`src/rtl/mvm_seq_ctrl.sv`:
```
// mvm_seq_ctrl
//   Sequencer for one matrix-vector multiply on a XBAR_SIZE-row crossbar.
//   It walks the rows in order. For each row it fetches the activation. A
//   zero activation (skip=1) ends the row at once. Any other row goes through
//   READ, CALC and SUM, one cycle each. After the last row the sequencer
//   pulses DONE. From IDLE it can also run a single weight-programming cycle
//   (PROG).
//
// Ports
//   clk          : clock; all state changes happen on its rising edge
//   reset        : synchronous reset, active high
//   start        : request an MVM; looked at only in IDLE
//   prog_req     : request a weight write; looked at only in IDLE; wins over start
//   abort        : cancel an MVM that is running (READY..SUM)
//   skip         : the activation of the current row is zero; looked at only in FETCH
//   get_ready    : clear strobe to the datapath (READY)
//   fetch        : activation fetch strobe (FETCH)
//   rd_en        : weight-row read strobe (READ)
//   calc         : multiply strobe (CALC)
//   up_sum       : accumulate strobe (SUM)
//   prog_wt      : weight-memory write strobe (PROG)
//   mvm_done     : output-latch strobe to the datapath (DONE)
//   counter      : index of the current row
//   busy         : high in every state except IDLE
//   done         : one-cycle completion pulse to the requester (DONE)
//   o_dbg_state  : raw FSM state, for debug and checkers
//
// Handshake: start and prog_req are level-sampled requests. They are taken
// only on an edge where busy=0, and they are never queued. done is a
// single-cycle pulse with no back-pressure.

module mvm_seq_ctrl #(
  parameter int XBAR_SIZE = 128,
  parameter int N_SIZE    = 7
) (
  input  logic              clk,
  input  logic              reset,
  input  logic              start,
  input  logic              prog_req,
  input  logic              abort,
  input  logic              skip,
  output logic              get_ready,
  output logic              fetch,
  output logic              rd_en,
  output logic              calc,
  output logic              up_sum,
  output logic              prog_wt,
  output logic              mvm_done,
  output logic [N_SIZE-1:0] counter,
  output logic              busy,
  output logic              done,
  output logic [2:0]        o_dbg_state
);

  typedef enum logic [2:0] {
    S_IDLE  = 3'd0,
    S_PROG  = 3'd1,
    S_READY = 3'd2,
    S_FETCH = 3'd3,
    S_READ  = 3'd4,
    S_CALC  = 3'd5,
    S_SUM   = 3'd6,
    S_DONE  = 3'd7
  } state_t;

  localparam logic [N_SIZE-1:0] LAST_ROW = N_SIZE'(XBAR_SIZE - 1);

  state_t              r_state;
  state_t              w_next_state;
  logic [N_SIZE-1:0]   r_counter;
  logic [N_SIZE-1:0]   w_next_counter;
  logic                w_last_row;

  assign w_last_row = (r_counter == LAST_ROW);

  // State register. The row counter lives here too because it moves only
  // together with state transitions.
  always_ff @(posedge clk) begin
    if (reset) begin
      r_state   <= S_IDLE;
      r_counter <= '0;
    end else begin
      r_state   <= w_next_state;
      r_counter <= w_next_counter;
    end
  end

  // Next-state and next-counter logic. Abort is checked first in READY..SUM,
  // so it also beats the end-of-row step on the last row. On abort the
  // counter keeps its value.
  always_comb begin
    w_next_state   = r_state;
    w_next_counter = r_counter;
    case (r_state)
      S_IDLE: begin
        if (prog_req) begin
          w_next_state = S_PROG;
        end else if (start) begin
          w_next_state   = S_READY;
          w_next_counter = '0;
        end
      end
      S_PROG: w_next_state = S_IDLE;
      S_READY: begin
        if (abort) begin
          w_next_state = S_IDLE;
        end else begin
          w_next_state   = S_FETCH;
          w_next_counter = '0;
        end
      end
      S_FETCH: begin
        if (abort) begin
          w_next_state = S_IDLE;
        end else if (!skip) begin
          w_next_state = S_READ;
        end else if (w_last_row) begin
          w_next_state = S_DONE;
        end else begin
          w_next_state   = S_FETCH;
          w_next_counter = r_counter + N_SIZE'(1);
        end
      end
      S_READ:  w_next_state = abort ? S_IDLE : S_CALC;
      S_CALC:  w_next_state = abort ? S_IDLE : S_SUM;
      S_SUM: begin
        if (abort) begin
          w_next_state = S_IDLE;
        end else if (w_last_row) begin
          w_next_state = S_DONE;
        end else begin
          w_next_state   = S_FETCH;
          w_next_counter = r_counter + N_SIZE'(1);
        end
      end
      S_DONE:  w_next_state = S_IDLE;
      default: w_next_state = S_IDLE;
    endcase
  end

  // Outputs are decoded one-hot from the state, so at most one datapath
  // strobe can be active in any cycle.
  always_comb begin
    get_ready = 1'b0;
    fetch     = 1'b0;
    rd_en     = 1'b0;
    calc      = 1'b0;
    up_sum    = 1'b0;
    prog_wt   = 1'b0;
    mvm_done  = 1'b0;
    done      = 1'b0;
    case (r_state)
      S_PROG:  prog_wt   = 1'b1;
      S_READY: get_ready = 1'b1;
      S_FETCH: fetch     = 1'b1;
      S_READ:  rd_en     = 1'b1;
      S_CALC:  calc      = 1'b1;
      S_SUM:   up_sum    = 1'b1;
      S_DONE: begin
        mvm_done = 1'b1;
        done     = 1'b1;
      end
      default: ;
    endcase
  end

  assign busy        = (r_state != S_IDLE);
  assign counter     = r_counter;
  assign o_dbg_state = r_state;

endmodule

```
`config.mk`:
```
export PLATFORM = ihp-sg13g2
export DESIGN_NAME = mvm_seq_ctrl
export DESIGN_NICKNAME = d
export VERILOG_FILES = /design/src/rtl/mvm_seq_ctrl.sv
export SDC_FILE = /design/constraint.sdc
export NUM_CORES = 1
export LEC_CHECK = 0
export BUFFER_PORTS_ARGS = -buffer_cell sg13g2_buf_4
export CAP_MARGIN = 20
export CORE_AREA = 20 20 83 86
export CTS_BUF_LIST = sg13g2_buf_8
export DETAILED_ROUTE_END_ITERATION = 10
export DIE_AREA = 0 0 103 106
export MAX_ROUTING_LAYER = Metal4
export SYNTH_ARGS = -nofsm -noshare
export SYNTH_HDL_FRONTEND = slang
export SYNTH_SLANG_ARGS = --single-unit
export TNS_END_PERCENT = 50
```
`constraint.sdc`:
```
create_clock -name clk -period 1.3 [get_ports clk]
set_input_delay 0.065 -clock clk [delete_from_list [all_inputs] [get_ports clk]]
set_output_delay 0.065 -clock clk [all_outputs]
set_load 0.02 [all_outputs]
```
# Word-level counts from Yosys, hierarchy flattened
# Cells that the tools add are included.
# Widths: inputs -> output; s select.
[op_classes] n_addsub=1 n_eq_ne=15 mux=25 n_reduce_logical=5
[ops] op="$mux 7" count=7
[ops] op="$pmux 7 s4" count=1
[ops] op="$mux 3" count=8
[ops] op="$pmux 3 s7" count=1
[ops] op="$eq 3x3->1 const B" count=4
[ops] op="$ne 2x2->1 const B" count=6
[ops] op="$add 7x1->7 const B" count=1
[ops] op="$eq 7x7->1 const B" count=1
[ops] op="$mux 1" count=7
[ops] op="$reduce_and 7->1" count=1
[ops] op="$eq 3x2->1 const B" count=2
[ops] op="$reduce_bool 4->1" count=1
[ops] op="$eq 3x1->1 const B" count=1
[ops] op="$logic_not 3->1" count=1
[ops] op="$ne 3x3->1 const B" count=1
[ops] op="$reduce_bool 3->1" count=1
[ops] op="$mux 2" count=1
[ops] op="$reduce_or 2->1" count=1
[totals] ff_bits=10 in_bits=6 out_inout_bits=19 wordCells=48

# Logic depth before layout (Yosys ltp)
# Gate-level depths: netlist (run 1).
[depth] ltp_word=5 ltp_mapped=7 ltp_nobuf=4

# Least setup slack after synthesis (run 1)
# OpenSTA, ideal clock, no wires.
[synth_path] path_kind="reg-to-reg" start="reg r_state[1] (netlist: o_dbg_state[1])" end="reg r_counter[1] (netlist: counter[1])" setup_ns=0.138 t_arrival_ns=0.916 required_ns=1.162 setup_slack_ns=0.246 path_stages_with_launch=8 n_path_buf=3 path_cell_list="dfrbpq_1 -> buf_16 -> nor4_2 -> and2_1 -> buf_8 -> or2_2 -> buf_8 -> a221oi_1"
[synth_between] elab_chain_cells=3
[synth_lines] item="start, declared" line="68" source="state_t r_state;"
[synth_lines] item="start signal, assigned" line="83" source="r_state <= w_next_state;"
[synth_lines] item="$eq 3x3->1, or another cell as far along" line="94" source="case (r_state)"
[synth_lines] item="$reduce_bool 4->1 (no line) or $ne 2x2->1 (tied branches)"
[synth_lines] item="$reduce_and 7->1 (no line)"
[synth_lines] item="end signal, assigned" line="84" source="r_counter <= w_next_counter;"
[synth_lines] item="end, declared" line="70" source="logic [N_SIZE-1:0] r_counter;"
# Parallel ways exist; a longest one is shown, timed or not.
# A chain may end at the register's enable or synchronous reset.

# Worst setup path in the final report (run 1)
[layout_path] start="reg r_counter[0] (netlist: counter[0])" end="reg r_counter[1] (netlist: counter[1])"
[layout_between] elab_chain_cells=5
[layout_lines] item="$add 7x1->7 or $eq 7x7->1 (tied branches)" line="121, 133, 74"
[layout_lines] item="$mux 7 (*)" line="117, 129"
[layout_lines] item="$mux 7" line="115" source="end else if (!skip) begin"
[layout_lines] item="$mux 7" line="113" source="if (abort) begin"
[layout_lines] item="$pmux 7 s4 (*)" line="94"
# Mark *: on every way between the ends. The rest lies on a longest branch, timed or not. The select of a mux whose other input is x is not followed.

==> reports/results.tsv, run 1 <==
stage	metric	value	unit
yosys	Synth top area share	35.8	%
timing	Final Hold Viols	0	
yosys	post-synthesis sequential area ratio	35.8	%
yosys	dominant synthesized flop cell	dfrbpq_1	
routing	final wirelength	2950	um
finish	share of cells above drive strength 1	24.6	%
timing	slew of the pin with the lowest slew margin	0.306	ns
global_route	first-pass GRT wire length	4810	um
flow_run	max-cap violations	0	
floorplan	row count	16	
placement	port bufs	24	
global_route	vias in the first global route	777	
status	status	completed	
cts	CTS tree	done	
yosys	top post-synthesis cells by area	dfrbpq_1 (36%), o21ai_1 (11%), a221oi_1 (7.4%)	
yosys	Post-synth top cells	o21ai_1 (16), inv_1 (14), dfrbpq_1 (10), nor2_1 (8), a221oi_1 (7)	
floorplan	die height	106	um
critical_path	Critical Path AT	1.08	ns
yosys	Synth Register Bits	10	
cts	postcts setup bufs	0	
critical_path	critical path required time	1.28	ns
power_and_ir_drop	P_leak	132	nW
critical_path	Critical Path Slowest Stage Cell	nand4_1	
yosys	Yosys cell types	28	
cts	clock buffer count from CTS	3	
floorplan	die footprint	10900	um^2
cts	clk slew on worst S/H paths	0.03	ns
cts	CTS max path bufs	2	
floorplan	I/O pins	25	
timing	worst setup margin	0.202	ns
power_and_ir_drop	Pwr per Cell Area	449	nW/um^2
timing	Hold Worst Slack	0.0837	ns
finish	cell area after layout	1750	um^2
yosys	count leader, synth	o21ai_1	
yosys	Post-Syn Instances	97	
critical_path	cells along the critical path	nand4_1, o21ai_1, o21ai_1, a221oi_1	
timing	Pins Over Slew Limit	0	
min_path	worst hold-check path type	input pin to register	
timing	Slew headroom	87.8	%
finish	nets	138	
cts	clk sinks	10	
routing	ANT nets after route	0	
global_route	largest net degree at the start of global routing	9	
global_route	Total GRT Usage	5.60	%
routing	Avg WL per Cell	22.7	um
routing	initial DRC count	42	
timing	Final Skew	0.00180	ns
timing	RSZ-0062 raised after global routing	false	
finish	n_diodes	0	
floorplan	Initial Util	36.3	%
cts	H-tree levels	1	
routing	Vias per Instance	5.87	
critical_path	cell mode on critical path	o21ai_1	
critical_path	crit path kind	register to register	
timing	final setup vio count	0	
global_route	global route overflow	0	
floorplan	core area	3770	um^2
placement	placed inst area	1680	um^2
timing	Final Cycle Share	84.5	%
timing	pins over their fanout limit	0	
critical_path	Crit. End Element	register	
floorplan	die width	103	um
cts	Post-CTS Resized	0	
yosys	Avg Synthesized Cell Area	14.1	um^2
critical_path	CP max FO	7	
timing	FMAX	911	MHz
timing	Sum Neg Setup Slack	0	ns
placement	hpwl dp	2410	um
placement	GPL Wtd Cong	0.657	
critical_path	crit path launch type	register	
floorplan	well tap count	0	
cts	Post-CTS Hold Fix Bufs	0	
yosys	Post-Syn Area	1370	um^2
power_and_ir_drop	VDD IR max	2990	uV
routing	drt drc	0	
critical_path	CP max stage delay	0.29	ns
global_route	initial antenna violation count	0	
yosys	Yosys Warn Count	1	
cts	CTS root buffer	buf_8	
routing	vias after detailed routing	763	
finish	Layout area overhead	27.5	%
cts	Skew-Pair Late Insertion Delay	0.12	ns
routing	DRT Pass-1 Iters	4	
placement	Setup WS pre-CTS	0.234	ns
yosys	Synth area leader	dfrbpq_1	
timing	post-layout min period	1.10	ns
cells in the final DEF, fill, tap and decap left out, drive strengths merged, types with 3 or more instances in the layout:
cell	Yosys	layout
buf	6	30
o21ai	16	16
inv	14	14
dfrbpq	10	10
tiehi	1	10
nor2	8	8
a221oi	7	7
nand2	6	6
and2	4	4
nand2b	4	4
nor3	3	3
nand3	3	3
worst max-delay path: cells and delay by family, from the launching register on:
kind / cells / cell delay [ns]
DFF: 1 / 0.25
and+or+nand+nor: 1 / 0.29
AOI/OAI and AO/OA: 3 / 0.42
worst paths after layout:
kind                                  from             end  slack (ns)  cells after the start
worst max register to register  counter[0]      counter[1]        0.20                      4
worst max-delay path            counter[0]      counter[1]        0.20                      4
worst min register to register  counter[2]      counter[2]        0.35                      2
worst min-delay path                 abort  o_dbg_state[2]        0.08                      2
area by class of cell:
class,count,area (um^2)
tie cells,10,72.6
clock buffers,3,70.8
inverters,14,76.2
flip-flops and latches,10,490
multi-input cells,66,666
repair buffers,27,372
fillers,252,2030
per-stage QoR:
step / power [mW] / utilization (%) / cells
3_5_place_dp: 0.543 / 44.4 / 127
6_report: 0.784 / 46.3 / 130
2_1_floorplan: 0.520 / - / 106
3_3_place_gp: 0.542 / 44.4 / 127
4_1_cts: 0.788 / 46.3 / 130
5_1_grt: 0.812 / 46.3 / 130
state kept, by name (all words and copies together), names as in the netlist:
name,count
counter,7
o_dbg_state,3
kinds of logic after synthesis:
family                 after synthesis  synth area share, %
other                                1                0.530
buffers and inverters               20                 15.1
AO/OA/AOI/OAI                       27                 21.5
flip-flops                          10                 35.8
XOR/XNOR                             1                 1.06
AND/OR/NAND/NOR                     38                 26.1
routing by layer:
layer   track usage (%)  wire length, um  up-vias
Metal5                -                0        -
Metal1                -                -      401
Metal4                0               65        0
Metal2             10.1             1450      349
Metal3             6.42             1430       13
where the power goes:
group / total, mW / switching (mW) / internal, mW
clock: 0.243 / 0.0735 / 0.170
sequential: 0.433 / 0.00777 / 0.425
combinational: 0.108 / 0.0605 / 0.0477
total: 0.784 / 0.142 / 0.642
Power figures use the tool's default switching activity.
==> run 2: changes to the inputs <==
==> constraint.sdc (replaced) <==
create_clock -name clk -period 1.01 [get_ports clk]
set_input_delay 0.0505 -clock clk [delete_from_list [all_inputs] [get_ports clk]]
set_output_delay 0.0505 -clock clk [all_outputs]
set_load 0.02 [all_outputs]
==> reports/results.tsv, run 2 (synthesis results as in run 1) <==
stage	metric	value	unit	change
timing	FMAX	1010	MHz	+11%
floorplan	die height	106	um	unchanged
finish	nets	153		+11%
timing	pins over their fanout limit	0		unchanged
power_and_ir_drop	P_leak	127	nW	-3.6%
critical_path	CP max FO	5		-2
power_and_ir_drop	Design Power	1.04	mW	+33%
finish	post-layout util	50.0	%	+3.7 points
routing	detailed-routing wirelength on Metal2	1730	um	+19%
critical_path	crit path launch type	register		
cts	clock buffer count from CTS	3		unchanged
timing	Final Cycle Share	97.8	%	+13 points
timing	Final Hold Viols	0		unchanged
critical_path	cell mode on critical path	o21ai_1		
routing	Avg WL per Cell	22.4	um	-1.0%
critical_path	Critical Path Slowest Stage Cell	dfrbpq_1		
finish	Layout area overhead	37.9	%	
floorplan	well tap count	0		unchanged
finish	share of cells above drive strength 1	30.8	%	+6.2 points
finish	most common cell after layout, fill and taps aside	buf_4		
cts	clk sinks	10		unchanged
placement	port bufs	24		unchanged
routing	Vias per Instance	5.63		-4.1%
timing	final setup vio count	0		unchanged
critical_path	crit path kind	register to register		
floorplan	I/O pins	25		unchanged
cts	CTS tree	done		
placement	GPL Wtd Cong	0.651		-0.90%
floorplan	row count	16		unchanged
power_and_ir_drop	Pwr per Cell Area	552	nW/um^2	+23%
global_route	initial antenna violation count	0		unchanged
finish	most frequent cells in the layout	buf_4 (24), o21ai_1 (16), inv_1 (15)		
routing	ANT nets after route	0		unchanged
routing	vias after detailed routing	822		+7.7%
min_path	Worst Hold Path EP	o_dbg_state[2]		
routing	final wirelength	3280	um	+11%
min_path	worst hold-check path type	input pin to register		
critical_path	critical path required time	0.99	ns	-0.29 ns
routing	drt drc	0		unchanged
cts	H-tree levels	1		unchanged
finish	max reg flops	7		unchanged
global_route	first-pass GRT wire length	5000	um	+4.1%
flow_run	max-cap violations	0		unchanged
finish	cell area after layout	1890	um^2	+8.1%
floorplan	die footprint	10900	um^2	unchanged
floorplan	core area	3770	um^2	unchanged
critical_path	Critical Path AT	0.96	ns	-0.12 ns
critical_path	R2R depth	5		+1
floorplan	Initial Util	36.3	%	unchanged
finish	n_diodes	0		unchanged
critical_path	r2r startpoint	counter[3]		
cts	CTS root buffer	buf_8		
finish	fin cells	146		+12%
timing	Slew headroom	94.3	%	+6.5 points
cts	Skew-Pair Late Insertion Delay	0.12	ns	about the same
cts	Post-CTS Hold Fix Bufs	0		unchanged
timing	Final Skew	0.00176	ns	-0.0000381 ns
placement	hpwl dp	2580	um	+6.9%
floorplan	die width	103	um	unchanged
routing	initial DRC count	43		+2.4%
global_route	Total GRT Usage	5.85	%	+0.24 points
finish	filler cell count	236		-6.3%
global_route	global route overflow	0		unchanged
timing	post-layout min period	0.988	ns	-0.110 ns
global_route	vias in the first global route	782		+0.64%
min_path	Hold Path Cell Cnt	2		unchanged
critical_path	CP max stage delay	0.21	ns	-0.08 ns
critical_path	Crit. End Element	register		
routing	DRT Pass-1 Iters	4		unchanged
timing	RSZ-0062 raised after global routing	true		
cts	CTS max path bufs	2		unchanged
timing	slew of the pin with the lowest slew margin	0.143	ns	-0.163 ns
critical_path	buffers and inverters on the worst path	1		+1
critical_path	cells along the critical path	nand4_1, buf_2, o21ai_1, o21ai_1, a221oi_1		
status	status	completed		
critical_path	slack of the worst reg-to-reg path	0.02	ns	-0.18 ns
critical_path	cell family with most CP delay	compound AO/OA/AOI/OAI gates		
min_path	hold_sp	abort		
timing	Pins Over Slew Limit	0		unchanged
global_route	largest net degree at the start of global routing	9		unchanged
routing	Metal3 WL	1470	um	+2.7%
power_and_ir_drop	VDD IR max	4410	uV	+47%
critical_path	reg2reg end	counter[1]		
placement	DP Cell Count	138		+8.7%
routing	wire length on Metal4	83	um	+28%
timing	Hold Worst Slack	0.0695	ns	-0.0142 ns
cts	clk slew on worst S/H paths	0.03	ns	about the same
placement	placed inst area	1760	um^2	+5.0%
## run 2: stage by stage
step / setup slack [ns] / setup TNS, ns
after floorplan: 0.0174 / 0
after global placement: 0.0148 / 0
after detailed placement: 0.0216 / 0
after CTS: 0.00666 / 0
after global routing: -0.0422 / -0.0770
final: 0.0221 / 0
## run 2: power by group
group | switching, mW | internal (mW)
logic | 0.0877 | 0.0692
clock network | 0.110 | 0.222
registers | 0.00560 | 0.548
## run 2: worst max-delay path by stage
| stage | start | endpoint | slack (ns) | cells after the start |
|---|---|---|---|---|
| finish | counter[3] | counter[1] | 0.02 | 5 |
| global route | counter[3] | counter[1] | -0.04 | 5 |
| CTS | counter[2] | counter[1] | 0.007 | 5 |
| detailed placement | counter[2] | counter[1] | 0.02 | 5 |
| global placement | counter[2] | counter[1] | 0.01 | 5 |
| floorplan | o_dbg_state[1] | counter[1] | 0.02 | 7 |
## run 2: metal layers
metal	share of wire, %	vias to the layer above	track usage, %
Metal5	0	-	-
Metal4	2.5	0	0
Metal3	45	25	6.52
Metal2	53	367	10.8
Metal1	-	430	-
## run 2: cell type report
type                            instances  area, um^2  area share, %
Tie cell                               10        72.6           3.84
Sequential cell                        10         497           26.3
Multi-Input combinational cell         66         675           35.7
Clock inverter                          1        5.44          0.288
Clock buffer                            3        70.8           3.75
Timing Repair Buffer                   42         492           26.0
Inverter                               14        76.2           4.03
## run 2: timing repair
action	in CTS	in global routing
resized for setup	1	10
setup endpoints to repair	2	10
setup buffers	0	4
pin swaps	0	3
==> run 3: changes to the inputs <==
==> constraint.sdc (replaced) <==
create_clock -name clk -period 1.01 [get_ports clk]
set_input_delay 0 -clock clk [delete_from_list [all_inputs] [get_ports clk]]
set_output_delay 0 -clock clk [all_outputs]
set_load 0.02 [all_outputs]
==> reports/results.tsv, run 3 (synthesis results as in run 1) <==
stage	metric	value	unit	change
critical_path	reg2reg end	counter[1]		
global_route	initial antenna violation count	0		unchanged
critical_path	CP max FO	5		unchanged
routing	DRT Pass-1 Iters	4		unchanged
timing	Final Skew	0.00185	ns	+0.0000837 ns
routing	ANT nets after route	0		unchanged
critical_path	cells along the critical path	nand4_1, buf_2, o21ai_1, o21ai_1, a221oi_1		
cts	CTS tree	done		
min_path	Hold Path Cell Cnt	2		unchanged
routing	drt drc	0		unchanged
flow_run	max-cap violations	0		unchanged
routing	detailed-routing wirelength on Metal2	1690	um	-2.0%
power_and_ir_drop	P_leak	127	nW	-0.15%
critical_path	Critical Path Slowest Stage Cell	dfrbpq_2		
critical_path	Setup crit start	counter[2]		
finish	Layout area overhead	38.5	%	
placement	hpwl dp	2580	um	unchanged
routing	Avg WL per Cell	22.0	um	-1.7%
critical_path	r2r startpoint	counter[2]		
timing	pins over their fanout limit	0		unchanged
finish	post-layout util	50.3	%	+0.24 points
routing	vias after detailed routing	840		+2.2%
critical_path	R2R depth	5		unchanged
routing	Vias per Instance	5.68		+0.81%
power_and_ir_drop	VDD IR max	4460	uV	+1.1%
min_path	worst hold-check path type	input pin to register		
routing	final wirelength	3260	um	-0.37%
min_path	hold_sp	abort		
global_route	Total GRT Usage	5.85	%	unchanged
min_path	Worst Hold Path EP	o_dbg_state[2]		
cts	clk slew on worst S/H paths	0.03	ns	about the same
floorplan	Initial Util	36.3	%	unchanged
finish	most common cell after layout, fill and taps aside	buf_4		
finish	register area	499	um^2	+0.36%
power_and_ir_drop	Design Power	1.04	mW	about the same
global_route	global route overflow	0		unchanged
routing	initial DRC count	43		unchanged
timing	final setup vio count	0		unchanged
floorplan	I/O pins	25		unchanged
critical_path	cell family with most CP delay	compound AO/OA/AOI/OAI gates		
finish	share of cells above drive strength 1	29.7	%	-1.1 points
power_and_ir_drop	Comb power frac	15.1	%	about the same
timing	slew of the pin with the lowest slew margin	0.146	ns	+0.00310 ns
finish	Multi-input gate area	668	um^2	-1.1%
floorplan	core area	3770	um^2	unchanged
cts	CTS root buffer	buf_8		
critical_path	slack of the worst reg-to-reg path	0.04	ns	+0.02 ns
power_and_ir_drop	Pwr per Cell Area	549	nW/um^2	-0.45%
global_route	first-pass GRT wire length	5000	um	unchanged
floorplan	die footprint	10900	um^2	unchanged
critical_path	Critical Path AT	0.94	ns	-0.02 ns
finish	max reg flops	7		unchanged
critical_path	buffers and inverters on the worst path	1		unchanged
cts	Skew-Pair Late Insertion Delay	0.12	ns	about the same
finish	most frequent cells in the layout	buf_4 (24), o21ai_1 (16), inv_1 (15)		
timing	post-layout min period	0.966	ns	-0.0222 ns
power_and_ir_drop	switching pwr	202	uW	-0.48%
cts	CTS max path bufs	2		unchanged
timing	Slew headroom	94.2	%	-0.12 points
critical_path	Crit. End Element	register		
cts	H-tree levels	1		unchanged
timing	Pins Over Slew Limit	0		unchanged
critical_path	crit path launch type	register		
status	status	completed		
power_and_ir_drop	Seq pwr share	53.1	%	about the same
finish	n_diodes	0		unchanged
floorplan	die width	103	um	unchanged
timing	Final Hold Viols	0		unchanged
critical_path	CP max stage delay	0.21	ns	about the same
routing	Metal3 WL	1470	um	+0.48%
cts	clk sinks	10		unchanged
finish	nets	155		+1.3%
critical_path	critical path required time	0.99	ns	about the same
power_and_ir_drop	switching share of power	19.4	%	-0.10 points
critical_path	crit path kind	register to register		
floorplan	die height	106	um	unchanged
timing	FMAX	1040	MHz	+2.3%
floorplan	well tap count	0		unchanged
placement	GPL Wtd Cong	0.651		unchanged
power_and_ir_drop	Internal Pwr Total	841	uW	+0.16%
cts	clock buffer count from CTS	3		unchanged
finish	filler cell count	233		-1.3%
global_route	vias in the first global route	782		unchanged
power_and_ir_drop	Clk network pwr share	31.8	%	about the same
timing	Final Cycle Share	95.6	%	-2.2 points
global_route	largest net degree at the start of global routing	9		unchanged
critical_path	cell mode on critical path	o21ai_1		
floorplan	row count	16		unchanged
routing	wire length on Metal4	98	um	+18%
placement	port bufs	24		unchanged
run 3: layout make-up:
cell class | instances | share of cell area [%]
clock inverters | 1 | 0.287
multi-input cells | 66 | 35.2
inverters | 14 | 4.02
tie cells | 10 | 3.82
clock buffers | 3 | 3.73
repair buffers | 44 | 26.7
flip-flops and latches | 10 | 26.3
run 3: worst max-delay path by stage:
| stage | end | slack [ns] | cells after the start |
|---|---|---|---|
| after global routing | counter[1] | -0.03 | 5 |
| after detailed placement | counter[1] | 0.02 | 5 |
| final | counter[1] | 0.04 | 5 |
| after global placement | counter[1] | 0.01 | 5 |
| after CTS | counter[1] | 0.007 | 5 |
| after floorplan | counter[1] | 0.02 | 7 |
run 3: power groups by stage:
stage / logic, mW / clock network, mW / registers [mW]
3_3_place_gp: 0.145 / 0 / 0.558
2_1_floorplan: 0.106 / 0 / 0.564
4_1_cts: 0.149 / 0.338 / 0.553
6_report: 0.157 / 0.331 / 0.554
5_1_grt: 0.174 / 0.352 / 0.555
3_5_place_dp: 0.148 / 0 / 0.558
run 3: through the flow:
| step | TNS (ns) | cell area (um^2) | instances | worst slack, ns | hold slack [ns] |
|---|---|---|---|---|---|
| after global routing | -0.0593 | 1900 | 148 | -0.0269 | 0.0282 |
| after detailed placement | 0 | 1760 | 138 | 0.0216 | 0.147 |
| final | 0 | 1900 | 148 | 0.0443 | 0.0204 |
| after CTS | 0 | 1840 | 142 | 0.00666 | 0.0138 |
| after floorplan | 0 | 1440 | 106 | 0.0174 | 0.0558 |
| after global placement | 0 | 1760 | 138 | 0.0148 | 0.152 |
run 3: routing by layer:
| layer | share of wire, % | global-route usage [%] |
|---|---|---|
| Metal3 | 45 | 6.52 |
| Metal5 | 0 | - |
| Metal4 | 3.0 | 0 |
| Metal2 | 52 | 10.8 |
run 3: what timing repair did:
action                     4_1_cts  5_1_grt
gates resized for setup          0       10
setup endpoints to repair        0       11
setup buffers                    0        6
hold buffers                     0        0
run 3: worst register-to-register path, stage delays in order (launching register included):
cell      delay [ns]
dfrbpq_2        0.21
nand4_1         0.12
buf_2           0.12
o21ai_1         0.15
o21ai_1         0.09
a221oi_1        0.14
